Note: the PDK is modified. The flow below ran on ASAP7 with modified .lib files, in which the cells' delays, pin capacitances and power were randomly rescaled. The results are therefore not those of the original ASAP7. The other PDK files (.lef, .gds, wire RC) are unchanged.

==> src/rtl/bch_tx_pkg.sv <==
// Shared widths, FSM state type and counter-width helper for the BCH transmit
// scheduler and its (21,16) encoder.
package bch_tx_pkg;

  localparam int DATA_W = 16;
  localparam int CW_W   = 21;
  localparam int PAR_W  = 5;

  typedef enum logic [2:0] {IDLE, LOAD, PREAMBLE, PAYLOAD, GAP} tx_state_t;

  // Width of a counter spanning 0..clks_per_bit-1, never narrower than one bit.
  function automatic int period_cnt_w(input int clks_per_bit);
    return (clks_per_bit <= 2) ? 1 : $clog2(clks_per_bit);
  endfunction

endpackage

==> src/rtl/bch_encoder.sv <==
// Combinational (21,16) single-error-correcting BCH encoder in positional form:
// parity at codeword positions 1,2,4,8,16 (bit index = position-1), data elsewhere.
module bch_encoder
  import bch_tx_pkg::*;
(
  input  logic [DATA_W-1:0] data,
  output logic [CW_W-1:0]   codeword
);

  logic [CW_W-1:0] cw;
  logic            par;
  int              k;

  always_comb begin
    cw  = '0;
    par = 1'b0;
    k   = 0;
    for (int p = 1; p <= CW_W; p++) begin
      if ((p & (p - 1)) != 0) begin
        cw[p-1] = data[k];
        k++;
      end
    end
    // Parity j covers every position whose index has bit j set.
    for (int j = 0; j < PAR_W; j++) begin
      par = 1'b0;
      for (int p = 1; p <= CW_W; p++) begin
        if (((p >> j) & 1) != 0) par = par ^ cw[p-1];
      end
      cw[(1 << j) - 1] = par;
    end
    codeword = cw;
  end

endmodule

==> src/rtl/bch_tx_scheduler.sv <==
// Round-robin two-source transmit scheduler: BCH-encodes each accepted word and
// serializes preamble + codeword MSB-first. Optional macro: BCH_TX_ERR_INJECT_EN.
module bch_tx_scheduler
  import bch_tx_pkg::*;
#(
  parameter int          CLKS_PER_BIT = 4,
  parameter int          PRE_LEN      = 8,
  parameter logic [15:0] PRE_PATTERN  = 16'h00AB,
  parameter int          IDLE_GAP     = 2
) (
  input  logic              clk,
  input  logic              rst_n,
  input  logic              req0_valid,
  input  logic [DATA_W-1:0] req0_data,
  output logic              req0_ready,
  input  logic              req1_valid,
  input  logic [DATA_W-1:0] req1_data,
  output logic              req1_ready,
`ifdef BCH_TX_ERR_INJECT_EN
  input  logic              err_inj,
  input  logic [4:0]        err_pos,
`endif
  output logic              tx_bit,
  output logic              tx_en,
  output logic              tx_frame_start,
  output logic              tx_src_id,
  output logic              busy
);

  localparam int               CNT_W    = period_cnt_w(CLKS_PER_BIT);
  localparam logic [CNT_W-1:0] CLK_LAST = CNT_W'(CLKS_PER_BIT - 1);
  localparam logic [4:0]       PRE_LAST = 5'(PRE_LEN - 1);
  localparam logic [3:0]       PRE_TOP  = 4'(PRE_LEN - 1);
  localparam logic [4:0]       CW_LAST  = 5'(CW_W - 1);
  localparam logic [4:0]       GAP_LAST = 5'(IDLE_GAP - 1);

  tx_state_t         state, state_d, field_next;
  logic              last_grant;
  logic [DATA_W-1:0] data_q;
  logic [CW_W-1:0]   cw_q, enc_cw, cw_load;
  logic [4:0]        bit_cnt, bit_cnt_d, field_last;
  logic [CNT_W-1:0]  clk_cnt, clk_cnt_d;
  logic              grant0, grant1, accept;
  logic              tx_bit_d, tx_en_d, frame_start_d;

  bch_encoder u_enc (
    .data     (data_q),
    .codeword (enc_cw)
  );

`ifdef BCH_TX_ERR_INJECT_EN
  logic       err_q;
  logic [4:0] err_pos_q;

  always_ff @(posedge clk or negedge rst_n) begin
    if (!rst_n) begin
      err_q     <= 1'b0;
      err_pos_q <= '0;
    end else if (accept) begin
      err_q     <= err_inj;
      err_pos_q <= err_pos;
    end
  end

  // Positions beyond the codeword leave it untouched.
  assign cw_load = (err_q && (err_pos_q <= CW_LAST)) ? (enc_cw ^ (CW_W'(1) << err_pos_q)) : enc_cw;
`else
  assign cw_load = enc_cw;
`endif

  // A lone requester always wins; on contention the one not served last wins.
  assign grant0     = req0_valid && (!req1_valid || last_grant);
  assign grant1     = req1_valid && (!req0_valid || !last_grant);
  assign req0_ready = (state == IDLE) && grant0;
  assign req1_ready = (state == IDLE) && grant1;
  assign accept     = (req0_valid && req0_ready) || (req1_valid && req1_ready);
  assign busy       = (state != IDLE);

  always_comb begin
    state_d    = state;
    bit_cnt_d  = bit_cnt;
    clk_cnt_d  = clk_cnt;
    field_last = PRE_LAST;
    field_next = PAYLOAD;
    case (state)
      PAYLOAD: begin
        field_last = CW_LAST;
        field_next = (IDLE_GAP == 0) ? IDLE : GAP;
      end
      GAP: begin
        field_last = GAP_LAST;
        field_next = IDLE;
      end
      default: ;
    endcase

    case (state)
      IDLE: if (accept) state_d = LOAD;
      LOAD: begin
        state_d   = PREAMBLE;
        bit_cnt_d = '0;
        clk_cnt_d = '0;
      end
      default: begin
        if (clk_cnt == CLK_LAST) begin
          clk_cnt_d = '0;
          if (bit_cnt == field_last) begin
            bit_cnt_d = '0;
            state_d   = field_next;
          end else begin
            bit_cnt_d = bit_cnt + 5'd1;
          end
        end else begin
          clk_cnt_d = clk_cnt + 1'b1;
        end
      end
    endcase

    // Outputs are computed from the next state so the registered line matches it.
    tx_en_d       = (state_d == PREAMBLE) || (state_d == PAYLOAD);
    frame_start_d = (state == LOAD);
    tx_bit_d      = 1'b0;
    if (state_d == PREAMBLE)     tx_bit_d = PRE_PATTERN[PRE_TOP - bit_cnt_d[3:0]];
    else if (state_d == PAYLOAD) tx_bit_d = cw_q[CW_LAST - bit_cnt_d];
  end

  always_ff @(posedge clk or negedge rst_n) begin
    if (!rst_n) begin
      state          <= IDLE;
      last_grant     <= 1'b1;
      tx_src_id      <= 1'b0;
      data_q         <= '0;
      cw_q           <= '0;
      bit_cnt        <= '0;
      clk_cnt        <= '0;
      tx_bit         <= 1'b0;
      tx_en          <= 1'b0;
      tx_frame_start <= 1'b0;
    end else begin
      state          <= state_d;
      bit_cnt        <= bit_cnt_d;
      clk_cnt        <= clk_cnt_d;
      tx_bit         <= tx_bit_d;
      tx_en          <= tx_en_d;
      tx_frame_start <= frame_start_d;
      if (accept) begin
        data_q     <= grant1 ? req1_data : req0_data;
        last_grant <= grant1;
        tx_src_id  <= grant1;
      end
      if (state == LOAD) cw_q <= cw_load;
    end
  end

endmodule
==> config.mk <==
export PLATFORM = asap7
export DESIGN_NAME = bch_tx_scheduler
export DESIGN_NICKNAME = d
export VERILOG_FILES = /design/src/rtl/bch_tx_pkg.sv /design/src/rtl/bch_encoder.sv /design/src/rtl/bch_tx_scheduler.sv
export SDC_FILE = /design/constraint.sdc
export NUM_CORES = 1
export LEC_CHECK = 0
export ABC_AREA = 1
export BC_NLDM_LIB_FILES = /design/modified/asap7sc7p5t_AO_RVT_FF_nldm_211120.lib /design/modified/asap7sc7p5t_INVBUF_RVT_FF_nldm_220122.lib /design/modified/asap7sc7p5t_OA_RVT_FF_nldm_211120.lib /design/modified/asap7sc7p5t_SIMPLE_RVT_FF_nldm_211120.lib /design/modified/asap7sc7p5t_SEQ_RVT_FF_nldm_220123.lib
export BUFFER_PORTS_ARGS = -buffer_cell BUFx3_ASAP7_75t_R
export CAP_MARGIN = 40
export CORE_MARGIN = 2
export CORE_UTILIZATION = 65
export CORNER = BC
export CTS_BUF_LIST = BUFx4_ASAP7_75t_R BUFx8_ASAP7_75t_R BUFx16f_ASAP7_75t_R
export DETAILED_ROUTE_END_ITERATION = 6
export PLACE_DENSITY = 0.88
export SLEW_MARGIN = 20
export SYNTH_ARGS = -nofsm -noshare
export SYNTH_HDL_FRONTEND = slang
export SYNTH_HIERARCHICAL = 1
export SYNTH_MINIMUM_KEEP_SIZE = 0
export SYNTH_SLANG_ARGS = --single-unit
==> constraint.sdc <==
# times in ps, capacitances in fF
create_clock -name clk -period 840 [get_ports clk]
set_input_delay 42 -clock clk [delete_from_list [all_inputs] [get_ports clk]]
set_output_delay 42 -clock clk [all_outputs]
set_load 10 [all_outputs]
==> asap7_excerpts/config.mk <==
# Excerpt of asap7/config.mk
# The design's config.mk overrides what is set with ?=.
export DONT_USE_CELLS          = *x1p*_ASAP7* *xp*_ASAP7*
export DONT_USE_CELLS          += SDF* ICG*
export PLACE_DENSITY ?= 0.60
export MIN_ROUTING_LAYER       ?= M2
export MIN_CLK_ROUTING_LAYER   ?= M4
export MAX_ROUTING_LAYER       ?= M7
==> asap7_excerpts/tech.lef <==
# Excerpt of asap7/lef/asap7_tech_1x_201209.lef
LAYER M2
  TYPE ROUTING ;
  DIRECTION HORIZONTAL ;
  WIDTH 0.018 ;
  PITCH 0.045 0.036 ;
END M2
LAYER M3
  TYPE ROUTING ;
  DIRECTION VERTICAL ;
  PITCH 0.036 ;
  WIDTH 0.018 ;
END M3
LAYER M4
  TYPE ROUTING ;
  DIRECTION HORIZONTAL ;
  PITCH 0.048 ;
  WIDTH 0.024 ;
END M4
LAYER M5
  TYPE ROUTING ;
  DIRECTION VERTICAL ;
  PITCH 0.048 ;
  WIDTH 0.024 ;
END M5
LAYER M6
  TYPE ROUTING ;
  DIRECTION HORIZONTAL ;
  PITCH 0.064 ;
  WIDTH 0.032 ;
END M6
LAYER M7
  TYPE ROUTING ;
  DIRECTION VERTICAL ;
  PITCH 0.064 ;
  WIDTH 0.032 ;
  TYPE ROUTING ;
  DIRECTION VERTICAL ;
END M7
# Excerpt of asap7/lef/asap7sc7p5t_28_R_1x_220121a.lef
SITE asap7sc7p5t
  CLASS CORE ;
  SIZE 0.054 BY 0.270 ;
END asap7sc7p5t
==> asap7_excerpts/setRC.tcl <==
# Excerpt of asap7/setRC.tcl
# kohm/um and fF/um, for estimates until the routed wires are extracted.
set_layer_rc -layer M2 -resistance 4.62311E-02 -capacitance 1.84542E-01
set_layer_rc -layer M3 -resistance 3.63251E-02 -capacitance 1.53955E-01
set_layer_rc -layer M4 -resistance 2.03083E-02 -capacitance 1.89434E-01
set_layer_rc -layer M5 -resistance 1.93005E-02 -capacitance 1.71593E-01
set_layer_rc -layer M6 -resistance 1.18619E-02 -capacitance 1.76146E-01
set_layer_rc -layer M7 -resistance 1.25311E-02 -capacitance 1.47030E-01
set_wire_rc -signal -resistance 3.23151E-02 -capacitance 1.73323E-01
set_wire_rc -clock -resistance 5.13971E-02 -capacitance 1.44549E-01
==> asap7_excerpts/modified/cells.lib <==
/* modified .lib: these are not the original PDK's values */
/* Excerpt of the modified library that the flow read. Cells: for some kinds of gate, the type with
   the most total area after synthesis. It also covers part of the worst setup path after synthesis.
   Some of that path's arcs have their delay table, with only the index points near the path's slews
   and loads. The other tables are samples, cut to their first index points. All files have the
   units and conditions of the first. Other cells, attributes and tables are omitted. */
/* /design/modified/asap7sc7p5t_AO_RVT_FF_nldm_211120.lib (modified) */
library (asap7sc7p5t_AO_RVT_FF_nldm_211120) {
  delay_model : table_lookup;
  capacitive_load_unit (1,ff);
  leakage_power_unit : "1pW";
  time_unit : "1ps";
  voltage_unit : "1V";
  input_threshold_pct_fall : 50;
  input_threshold_pct_rise : 50;
  nom_voltage : 0.77;
  output_threshold_pct_fall : 50;
  output_threshold_pct_rise : 50;
  slew_lower_threshold_pct_fall : 10;
  slew_lower_threshold_pct_rise : 10;
  slew_upper_threshold_pct_fall : 90;
  slew_upper_threshold_pct_rise : 90;
  lu_table_template (delay_template_7x7_x1) {
    variable_1 : input_net_transition;
    variable_2 : total_output_net_capacitance;
  }
  power_lut_template (power_template_7x7_x1) {
    variable_1 : input_transition_time;
    variable_2 : total_output_net_capacitance;
  }
  cell (AO21x1_ASAP7_75t_R) {
    area : 0.08748;
    leakage_power () {
      value : 100.879;
    }
    pin (Y) {
      direction : output;
      function : "(A1 * A2) + (B)";
      internal_power () {
        related_pin : "B";
        when : "(!A1 * !A2)";
        rise_power (power_template_7x7_x1) {
          index_1 ("5, 10");
          index_2 ("0.72, 1.44");
          values ( \
            "0.19681, 0.206068", \
            "0.18736, 0.194978" \
          );
        }
      }
    }
    pin (A1) {
      direction : input;
      capacitance : 0.731609;
    }
    pin (A2) {
      direction : input;
      capacitance : 0.748324;
    }
    pin (B) {
      direction : input;
      capacitance : 0.748666;
    }
  }
  cell (AO21x2_ASAP7_75t_R) {
    area : 0.10206;
    pin (Y) {
      direction : output;
      function : "(A1 * A2) + (B)";
      timing () {
        related_pin : "A1";
        timing_sense : positive_unate;
        timing_type : combinational;
        cell_rise (delay_template_7x7_x1) {
          index_1 ("10, 20");
          index_2 ("1.44, 2.88, 5.76");
          values ( \
            "19.566, 22.6786, 28.0354", \
            "21.7113, 24.818, 30.1766" \
          );
        }
      }
    }
    pin (A1) {
      direction : input;
      capacitance : 0.731169;
    }
    pin (A2) {
      direction : input;
      capacitance : 0.749958;
    }
    pin (B) {
      direction : input;
      capacitance : 0.750257;
    }
  }
}
/* /design/modified/asap7sc7p5t_INVBUF_RVT_FF_nldm_220122.lib (modified) */
library (asap7sc7p5t_INVBUF_RVT_FF_nldm_211120) {
  lu_table_template (delay_template_7x7_x1) {
    variable_1 : input_net_transition;
    variable_2 : total_output_net_capacitance;
  }
  cell (BUFx2_ASAP7_75t_R) {
    area : 0.0729;
    leakage_power () {
      value : 106.984;
    }
    pin (Y) {
      direction : output;
      function : "A";
      timing () {
        related_pin : "A";
        timing_sense : positive_unate;
        timing_type : combinational;
        cell_rise (delay_template_7x7_x1) {
          index_1 ("10, 20");
          index_2 ("2.88, 5.76, 11.52");
          values ( \
            "18.0165, 22.4483, 30.8276", \
            "20.9522, 25.3729, 33.751" \
          );
        }
      }
    }
    pin (A) {
      direction : input;
      capacitance : 0.721303;
    }
  }
  cell (INVx1_ASAP7_75t_R) {
    area : 0.04374;
    leakage_power () {
      value : 33.2685;
    }
    pin (Y) {
      direction : output;
      function : "!A";
    }
    pin (A) {
      direction : input;
      capacitance : 0.656367;
    }
  }
  cell (INVx2_ASAP7_75t_R) {
    area : 0.05832;
    pin (Y) {
      direction : output;
      function : "!A";
      timing () {
        related_pin : "A";
        timing_sense : negative_unate;
        timing_type : combinational;
        cell_fall (delay_template_7x7_x1) {
          index_1 ("10, 20, 40");
          index_2 ("5.76, 11.52, 23.04");
          values ( \
            "21.7554, 34.8937, 60.8228", \
            "27.5944, 40.9701, 67.0071", \
            "35.834, 52.6198, 79.6637" \
          );
        }
      }
    }
    pin (A) {
      direction : input;
      capacitance : 1.26763;
    }
  }
}
/* /design/modified/asap7sc7p5t_OA_RVT_FF_nldm_211120.lib (modified) */
library (asap7sc7p5t_OA_RVT_FF_nldm_211120) {
  lu_table_template (delay_template_7x7_x1) {
    variable_1 : input_net_transition;
    variable_2 : total_output_net_capacitance;
  }
  cell (OAI21x1_ASAP7_75t_R) {
    area : 0.11664;
    leakage_power () {
      value : 160.256;
    }
    pin (Y) {
      direction : output;
      function : "(!A1 * !A2) + (!B)";
      timing () {
        related_pin : "A1";
        timing_sense : negative_unate;
        timing_type : combinational;
        cell_rise (delay_template_7x7_x1) {
          index_1 ("5, 10");
          index_2 ("0.72, 1.44");
          values ( \
            "14.867, 18.6031", \
            "17.8026, 21.48" \
          );
        }
      }
    }
    pin (A1) {
      direction : input;
      capacitance : 1.05333;
    }
    pin (A2) {
      direction : input;
      capacitance : 0.917082;
    }
    pin (B) {
      direction : input;
      capacitance : 1.17206;
    }
  }
}
/* /design/modified/asap7sc7p5t_SIMPLE_RVT_FF_nldm_211120.lib (modified) */
library (asap7sc7p5t_SIMPLE_RVT_FF_nldm_250407) {
  lu_table_template (delay_template_7x7) {
    variable_1 : input_net_transition;
    variable_2 : total_output_net_capacitance;
  }
  power_lut_template (power_template_7x7) {
    variable_1 : input_transition_time;
    variable_2 : total_output_net_capacitance;
  }
  cell (AND2x2_ASAP7_75t_R) {
    area : 0.08748;
    cell_leakage_power : 129.773;
    leakage_power () {
      value : 129.773;
    }
    pin (Y) {
      direction : output;
      function : "(A * B)";
      internal_power () {
        related_pin : "B";
        rise_power (power_template_7x7) {
          index_1 ("5, 10");
          index_2 ("1.44, 2.88, 5.76");
          values ( \
            "0.727617, 0.751915, 0.775302", \
            "0.716615, 0.737853, 0.763607" \
          );
        }
      }
    }
    pin (A) {
      direction : input;
      capacitance : 0.656011;
    }
    pin (B) {
      direction : input;
      capacitance : 0.669333;
    }
  }
  cell (AND3x1_ASAP7_75t_R) {
    area : 0.08748;
    pin (Y) {
      direction : output;
      function : "(A * B * C)";
      timing () {
        related_pin : "A";
        timing_sense : positive_unate;
        timing_type : combinational;
        cell_rise (delay_template_7x7) {
          index_1 ("40, 80, 160");
          index_2 ("2.88, 5.76");
          values ( \
            "31.3768, 39.7856", \
            "36.3346, 44.7173", \
            "43.5682, 51.9388" \
          );
        }
      }
    }
    pin (A) {
      direction : input;
      capacitance : 0.757854;
    }
    pin (B) {
      direction : input;
      capacitance : 0.710439;
    }
    pin (C) {
      direction : input;
      capacitance : 0.748684;
    }
  }
  cell (NAND2x1_ASAP7_75t_R) {
    area : 0.08748;
    cell_leakage_power : 75.2135;
    leakage_power () {
      value : 75.2135;
    }
    pin (Y) {
      direction : output;
      function : "(!A) + (!B)";
      timing () {
        related_pin : "A";
        timing_sense : negative_unate;
        timing_type : combinational;
        cell_fall (delay_template_7x7) {
          index_1 ("10, 20");
          index_2 ("1.44, 2.88, 5.76");
          values ( \
            "10.8953, 14.8508, 22.618", \
            "12.7045, 17.2192, 25.2878" \
          );
        }
      }
    }
    pin (A) {
      direction : input;
      capacitance : 1.18688;
    }
    pin (B) {
      direction : input;
      capacitance : 1.1886;
    }
  }
  cell (NOR2x1_ASAP7_75t_R) {
    area : 0.08748;
    cell_leakage_power : 86.6998;
    leakage_power () {
      value : 86.6998;
    }
    pin (Y) {
      direction : output;
      function : "(!A * !B)";
      timing () {
        related_pin : "A";
        timing_sense : negative_unate;
        timing_type : combinational;
        cell_rise (delay_template_7x7) {
          index_1 ("40, 80, 160");
          index_2 ("5.76, 11.52, 23.04");
          values ( \
            "43.7519, 67.0843, 112.84", \
            "54.0863, 80.9171, 127.715", \
            "68.3302, 101.079, 155.077" \
          );
        }
      }
    }
    pin (A) {
      direction : input;
      capacitance : 1.07855;
    }
    pin (B) {
      direction : input;
      capacitance : 1.09315;
    }
  }
  cell (TIEHIx1_ASAP7_75t_R) {
    area : 0.04374;
    cell_leakage_power : 1.45294;
    leakage_power () {
      value : 1.45294;
    }
    pin (H) {
      direction : output;
      function : "1";
    }
  }
  cell (XOR2x2_ASAP7_75t_R) {
    area : 0.16038;
    cell_leakage_power : 328.058;
    leakage_power () {
      value : 328.058;
    }
    pin (Y) {
      direction : output;
      function : "(A * !B) + (!A * B)";
      timing () {
        related_pin : "A";
        timing_sense : non_unate;
        timing_type : combinational;
        cell_rise (delay_template_7x7) {
          index_1 ("5, 10");
          index_2 ("1.44, 2.88, 5.76");
          values ( \
            "42.2476, 46.9759, 55.0247", \
            "44.9312, 49.667, 57.7143" \
          );
        }
      }
    }
    pin (A) {
      direction : input;
      capacitance : 1.00578;
    }
    pin (B) {
      direction : input;
      capacitance : 1.09256;
    }
  }
}
/* /design/modified/asap7sc7p5t_SEQ_RVT_FF_nldm_220123.lib (modified) */
library (asap7sc7p5t_SEQ_RVT_FF_nldm_220123) {
  lu_table_template (delay_template_7x7) {
    variable_1 : input_net_transition;
    variable_2 : total_output_net_capacitance;
  }
  power_lut_template (passive_power_template_7x1) {
    variable_1 : input_transition_time;
  }
  cell (DFFASRHQNx1_ASAP7_75t_R) {
    area : 0.37908;
    leakage_power () {
      value : 291.727;
    }
    pin (QN) {
      direction : output;
      function : "IQN";
      timing () {
        related_pin : "CLK";
        timing_sense : non_unate;
        timing_type : rising_edge;
        cell_rise (delay_template_7x7) {
          index_1 ("5, 10");
          index_2 ("5.76, 11.52");
          values ( \
            "59.3424, 76.7932", \
            "60.96, 78.45" \
          );
        }
      }
    }
    pin (CLK) {
      direction : input;
      capacitance : 0.488057;
      internal_power () {
        when : "(!D * !RESETN * !SETN * !QN)";
        rise_power (passive_power_template_7x1) {
          index_1 ("5, 10, 20");
          values ( \
            "0.32781, 0.323067, 0.318473" \
          );
        }
      }
    }
    pin (D) {
      direction : input;
      capacitance : 0.604726;
    }
    pin (RESETN) {
      direction : input;
      capacitance : 0.778822;
    }
    pin (SETN) {
      direction : input;
      capacitance : 1.12953;
    }
    ff (IQN,IQNN) {
      clear : "!SETN";
      clocked_on : "CLK";
      next_state : "!D";
      preset : "!RESETN";
    }
  }
}
# results with the modified .lib
* After elaboration in Yosys (flattened, before gate mapping)
Memory sizes are Yosys's and may differ from the RTL's. Cells that the tools add are included.
Cells by class: add/subtract/negate cells 4, bitwise gates (word level) 35, muxes and demuxes 17, reduce and logical (&&, ||, !) cells 15, magnitude comparators 2, eq/ne operators 7
Operators with widths (count):
- $xor A1 B1 Y1 | 35
- $pmux W5 S2 | 2
- $mux W16 | 1
- $pmux W3 S2 | 2
- $mux W5 | 2
- $eq A3 B2 Y1 const B | 3
- $mux W3 | 3
- $logic_and A1 B1 Y1 | 6
- $lt A5 B6 Y1 const B | 1
- $add A5 B1 Y5 const B | 1
- $bmux W1 S5 | 1
- $eq A5 B5 Y1 | 1
- $lt A4 B5 Y1 const B | 1
- $sub A5 B5 Y5 const A | 1
- $logic_or A1 B1 Y1 | 4
- $mux W1 | 4
- $pmux W2 S2 | 1
- $sub A3 B4 Y4 const A | 1
- $eq A3 B1 Y1 const B | 1
- $eq A3 B3 Y1 const B | 1
- $logic_not A1 Y1 | 3
- $logic_not A3 Y1 | 1
- $reduce_bool A3 Y1 | 1
- $add A2 B1 Y2 const B | 1
- other kinds (2) | 2
Word-level totals: input bits 36, output and inout bits 7, memories kept 1, word-level logic and storage cells 91, flip-flop bits (word level) 52, ROM bits 16
Memories:
- (name not given) | words 16, width 1, read ports 1, clocked after Yosys merged registers in 0, write ports 0, RTL line bch_tx_scheduler.sv:123 | if (state_d == PREAMBLE) tx_bit_d = PRE_PATTERN[PRE_TOP - bit_cnt_d[3:0]];

* Depth between registers and ports, before layout
word-level depth 11, mapped depth 16, depth with buffers taken out 15

* Modules after synthesis
Netlist, hierarchy kept.
By module, submodules not included:
- bch_tx_scheduler | times used 1, cells an instance 350, sequential area each 19.712 µm², area an instance 45.169 µm²
- bch_encoder | times used 1, cells an instance 90, sequential area each 0.000 µm², area an instance 9.623 µm²

* Worst setup path after synthesis
OpenSTA, ideal clock, no wires.
path kind flip-flop to flip-flop, start register state[1], end register tx_bit, slack 394.2 ps, path buffers 1, arrival time 430.2 ps, stages on the path, launching flop included 11, setup time 15.6 ps, required time 824.4 ps, period minus slack after synthesis 445.8 ps, cell sequence DFFASRHQNx1 AND3x1 INVx2 NOR2x1 NOR2x2 INVx3 AO221x2 BUFx2 NAND2x1 AOI21x1 AO21x2
Between the ends: elaborated cells between the ends (all ways) 29, those cells by class add/sub (2); eq/ne (6); mux (14); reduce/logical (6); memory (1)
RTL lines:
- start, declared | RTL line bch_tx_scheduler.sv:37 | tx_state_t state, state_d, field_next;
- start signal, assigned | RTL line bch_tx_scheduler.sv:140 | state <= state_d;
- $logic_not A3 Y1 * | RTL line bch_tx_scheduler.sv:75 | assign req1_ready = (state == IDLE) && grant1;
- $logic_and A1 B1 Y1 * | RTL line bch_tx_scheduler.sv:75
- net req1_ready | RTL line bch_tx_scheduler.sv:18 | output logic req1_ready,
- $logic_and A1 B1 Y1 * | RTL line bch_tx_scheduler.sv:76 | assign accept = (req0_valid && req0_ready) || (req1_valid && req1_ready);
- $logic_or A1 B1 Y1 * | RTL line bch_tx_scheduler.sv:76
- $mux W3 * | RTL line bch_tx_scheduler.sv:98 | IDLE: if (accept) state_d = LOAD;
- $pmux W3 S2 * | RTL line bch_tx_scheduler.sv:97 | case (state)
- net state_d[0] | RTL line bch_tx_scheduler.sv:37
- $eq A3 B2 Y1 | RTL line bch_tx_scheduler.sv:124 | else if (state_d == PAYLOAD) tx_bit_d = cw_q[CW_LAST - bit_cnt_d];
- $mux W1 | RTL line bch_tx_scheduler.sv:124
- $mux W1 * | RTL line bch_tx_scheduler.sv:123
- net tx_bit_d | RTL line bch_tx_scheduler.sv:44 | logic tx_bit_d, tx_en_d, frame_start_d;
- end signal, assigned | RTL line bch_tx_scheduler.sv:143 | tx_bit <= tx_bit_d;
- end, declared | RTL line bch_tx_scheduler.sv:23 | output logic tx_bit,
Mark *: on every way through the listed nets, which the timed path passes. The rest lies on a longest branch. The select of a mux whose other input is x is not followed. A chain may end at the register's enable or synchronous reset.

* Worst setup path after layout
start register state[2], end register tx_bit
Between the ends: cells in the longest elaborated chain, start to end 11, elaborated cells between the ends (all ways) 29, those cells by class add/sub (2); eq/ne (6); mux (14); reduce/logical (6); memory (1)
Ends and longest elaborated chain:
- $eq A3 B3 Y1 or $eq A3 B2 Y1 (tied branches) | RTL line bch_tx_scheduler.sv:85 | case (state)
- $pmux W5 S2 | RTL line bch_tx_scheduler.sv:85
- $eq A5 B5 Y1 | RTL line bch_tx_scheduler.sv:107 | if (bit_cnt == field_last) begin
- $mux W5 | RTL line bch_tx_scheduler.sv:107
- $mux W5 | RTL line bch_tx_scheduler.sv:105 | if (clk_cnt == CLK_LAST) begin
- $pmux W5 S2 | RTL line bch_tx_scheduler.sv:97
- $sub A5 B5 Y5 | RTL line bch_tx_scheduler.sv:124
- $bmux W1 S5 | RTL line bch_tx_scheduler.sv:124
- $mux W1 (implied by the code) | RTL line bch_tx_scheduler.sv:124
- $mux W1 | RTL line bch_tx_scheduler.sv:124
- $mux W1 * | RTL line bch_tx_scheduler.sv:123
- net tx_bit_d | RTL line bch_tx_scheduler.sv:44
Marked as above.

* Cells and area after synthesis, for the excerpt's cell types
Cells by type:
- DFFASRHQNx1 | count 52, area 19.712 µm²
- AO21x1 | count 72, area 6.299 µm²
- AND2x2 | count 61, area 5.336 µm²
- NAND2x1 | count 45, area 3.937 µm²
- INVx1 | count 57, area 2.493 µm²
- NOR2x1 | count 28, area 2.449 µm²
- BUFx2 | count 28, area 2.041 µm²
- XOR2x2 | count 12, area 1.925 µm²
- AND3x1 | count 11, area 0.962 µm²
- OAI21x1 | count 3, area 0.350 µm²
- INVx2 | count 4, area 0.233 µm²
- AO21x2 | count 1, area 0.102 µm²
- TIEHIx1 | count 1, area 0.044 µm²
- types not in the excerpt (15) | count 65, area 8.908 µm²
- all cells | count 440, area 54.792 µm²

* Cell delays on the worst setup path before layout
OpenSTA, ideal clock, no wires.
Start of the path: path kind flip-flop to flip-flop, clock arrival at the launching flip-flop 0.0 ps
Arc by arc:
- DFFASRHQNx1 | arc CLK->QN, transitions rise->rise, input transition 0.0 ps, fanout 7, output load 7.06 fF, cell delay 61.7 ps
- AND3x1 | arc A->Y, transitions rise->rise, input transition 54.2 ps, fanout 5, output load 4.10 fF, cell delay 36.7 ps
- INVx2 | arc A->Y, transitions rise->fall, input transition 30.0 ps, fanout 3, output load 12.54 fF, cell delay 49.1 ps
- NOR2x1 | arc A->Y, transitions fall->rise, input transition 69.4 ps, fanout 4, output load 13.50 fF, cell delay 85.2 ps
- NOR2x2 | arc A->Y, transitions rise->fall, input transition 133.3 ps, fanout 10, output load 7.75 fF, cell delay 60.2 ps
- INVx3 | arc A->Y, transitions fall->rise, input transition 73.2 ps, fanout 8, output load 5.73 fF, cell delay 43.6 ps
- AO221x2 | arc C->Y, transitions rise->rise, input transition 53.7 ps, fanout 1, output load 0.72 fF, cell delay 32.1 ps
- BUFx2 | arc A->Y, transitions rise->rise, input transition 11.7 ps, fanout 3, output load 2.88 fF, cell delay 18.5 ps
- NAND2x1 | arc A->Y, transitions rise->fall, input transition 12.7 ps, fanout 1, output load 1.46 fF, cell delay 11.4 ps
- AOI21x1 | arc B->Y, transitions fall->rise, input transition 14.4 ps, fanout 1, output load 0.73 fF, cell delay 12.5 ps
- AO21x2 | arc A1->Y, transitions rise->rise, input transition 16.3 ps, fanout 1, output load 0.60 fF, cell delay 19.1 ps
At the end point: arrival time 430.2 ps, required time 824.4 ps, slack 394.2 ps

# results with the modified .lib
==> summary.txt <==
Status
  – Outcome: finished clean

Global route
  – Vias in the first global route: 3,365
  – Grt total ovfl: 0
  – GRT Total Usage: 0.0671
  – First-pass GRT wire length: 1590 um
  – Largest net degree at the start of global routing: 53

STA
  – Worst hold margin: 2.16 ps
  – Setup TNS: 0 ps
  – Fmax: 2.20 GHz
  – Hold Violations, Final: 0
  – Min cycle time layout: 455 ps
  – Final Skew: 4.20 ps
  – Slew @ Worst Pin: 198 ps
  – Max-slew violation count: 0
  – Slew HR: 0.381
  – Unrepaired setup endpoints after global routing: false
  – Period utilization: 0.542
  – Final setup vio count: 0

Clocking
  – Clk buf depth: 2
  – Postcts setup bufs: 0
  – Insertion delay to the later sink of the worst-skew pair: 50 ps
  – Clk sinks: 52
  – TritonCTS Buffers: 5
  – Cts repair resizes: 0
  – Clock slew at reported path FFs: 25 ps
  – Clock Tree Root: BUFx4
  – H-tree depth: 2
  – CTS tree: built
  – Hold Buf Count CTS: 0

Worst setup path
  – Crit path kind: reg2reg
  – Worst Path Required: 878 ps
  – R2R depth: 13
  – CP Capture Type: flop
  – WP data arrival: 493 ps
  – CP max FO: 10
  – Critical path startpoint category: flop

Synth
  – Synth Register Bits: 52
  – Post-synthesis sequential area ratio: 0.360
  – Distinct cells, synth: 28
  – Syn Area/Cell: 0.125 um^2
  – Syn. warnings: 33
  – Post-Syn Instances: 440
  – Mapped Area: 54.8 um^2

Layout
  – Ratio of cells with drive above 1 in the final layout: 0.282
  – Finished Core Util: 0.758
  – Fin cells: 580
  – Final-stage net count: 549
  – Area grow syn2layout: 12.5%
  – N_diodes: 0

Placed design
  – Port Buffer Count: 42
  – Post-DP HPWL: 770 um
  – DP Cell Count: 572
  – GPL Wtd Cong: 0.594

Detailed routing
  – Total wire length: 941 um
  – DRC viols: 0
  – DRT antenna net count: 0
  – Detailed Route Iter0 Violations: 129
  – Routed via count: 3,578
  – Drt first pass iters: 4
  – Wire per inst: 1.62 um
  – Routed vias/inst: 6.17

Floorplanning
  – Ports: 43
  – FP Rows: 33
  – Initial Util: 0.674
  – Die Area: 174 um^2
  – Die width: 13.2 um
  – Core Footprint: 81.3 um^2
  – Chip Height: 13.2 um

Worst hold path
  – Worst hold-check path type: in2async

Flow run
  – Max-Cap Viols: 0

Pwr
  – Pwr per Cell Area: 14,800 nW/um^2
  – Leak pwr: 49.5 nW
  – Peak VDD IR: 4380 uV
cells by family after synthesis:
family,count (synthesis),share of synthesized area
buffers and inverters,92,0.0923
AOI/OAI and AO/OA,109,0.197
DFF,52,0.360
xor gates and xnor gates,27,0.0817
and+or+nand+nor,159,0.269
other,1,0.000798
final timing paths:
check	slack, ps	to	from
setup / recovery	385	tx_bit	state[2]
hold / removal	2	tx_src_id	rst_n
setup reg to reg	385	tx_bit	state[2]
hold reg to reg	63	tx_src_id	tx_src_id
max in group asynchronous	781	last_grant	rst_n
min in group clk	21	data_q[2]	req1_data[2]
worst max-delay path: stages, from the launching register on:
cell and delay [ps]:
DFFASRHQNx1 81, INVx3 28, NAND2x1 31, AOI21x1 20, NOR2x2 19, NOR2x2 22, AOI21x1 38, AOI21x1 35
AOI21x1 37, NOR2x1 22, XOR2x2 60, AOI21x1 13, NAND2x1 14, AO21x2 21
registers in the layout, summed over array words and instances (netlist names):
register and count:
tx_bit 1, tx_src_id 1, last_grant 1, state 3, tx_en 1, bit_cnt 5, cw_q 21, data_q 16
tx_frame_start 1, clk_cnt 2
stage by stage:
step | power [mW] | setup WS (ps) | instance area (um^2)
floorplan | 0.810 | 394 | 57.0
global placement | 0.827 | 382 | 60.5
detailed placement | 0.842 | 390 | 60.7
CTS | 0.911 | 388 | 61.6
global route | 0.940 | 370 | 61.6
finish | 0.910 | 385 | 61.6
cell type report:
cell class	instances	area (um^2)
repair buffers	44	3.91
fillers	440	19.7
well taps	66	1.92
inverters	63	2.87
clock buffers	6	0.831
tie cells	52	2.27
flip-flops and latches	52	19.7
multi-input cells	295	30.0
clock inverters	2	0.117
power by group:
group          internal (mW)  switching [mW]  total (mW)  leakage (nW)
sequential             0.141          0.0227       0.163          8.91
combinational          0.347           0.330       0.677          39.7
clock                 0.0390          0.0309      0.0699         0.936
total                  0.527           0.383       0.910          49.5
Yosys cell counts:
cell,number,share of area
INVx3,2,0.0027
AOI21x1,23,0.049
AND2x2,61,0.097
TIEHIx1,1,0.00080
AO221x1,1,0.0027
AO21x1,72,0.11
AOI22x1,4,0.011
XNOR2x1,4,0.013
NAND3x1,6,0.018
BUFx6f,1,0.0027
OA211x2,1,0.0021
INVx1,57,0.046
AO21x2,1,0.0019
AND4x1,2,0.0037
BUFx2,28,0.037
DFFASRHQNx1,52,0.36
AO221x2,1,0.0029
NOR2x1,28,0.045
NOR2x2,6,0.016
OAI21x1,3,0.0064
XNOR2x2,5,0.015
XOR2x1,6,0.019
AO32x1,2,0.0043
OA21x2,1,0.0019
NAND2x1,45,0.072
XOR2x2,12,0.035
AND3x1,11,0.018
INVx2,4,0.0043
layout by cell type (no fill, tap or decap), drive strengths merged, types with 3 or more instances in the layout:
master,count
NAND3,6
XNOR2,9
AOI22,4
AO21,73
NOR2,34
XOR2,18
NAND2,45
AND2,61
OAI21,3
TIEHI,52
INV,65
BUF,50
AOI21,23
AND3,11
DFFASRHQN,52
layer usage:
metal / GRT usage / vias to the layer above / wire length, um
M1: - / 1447 / -
M2: 0.145 / 1929 / 333
M3: 0.142 / 183 / 494
M4: 0.0251 / 19 / 98
M5: 0.0126 / 0 / 14
M6: 0 / 0 / 0
M7: 0 / - / 0
Power figures use the tool's default switching activity.
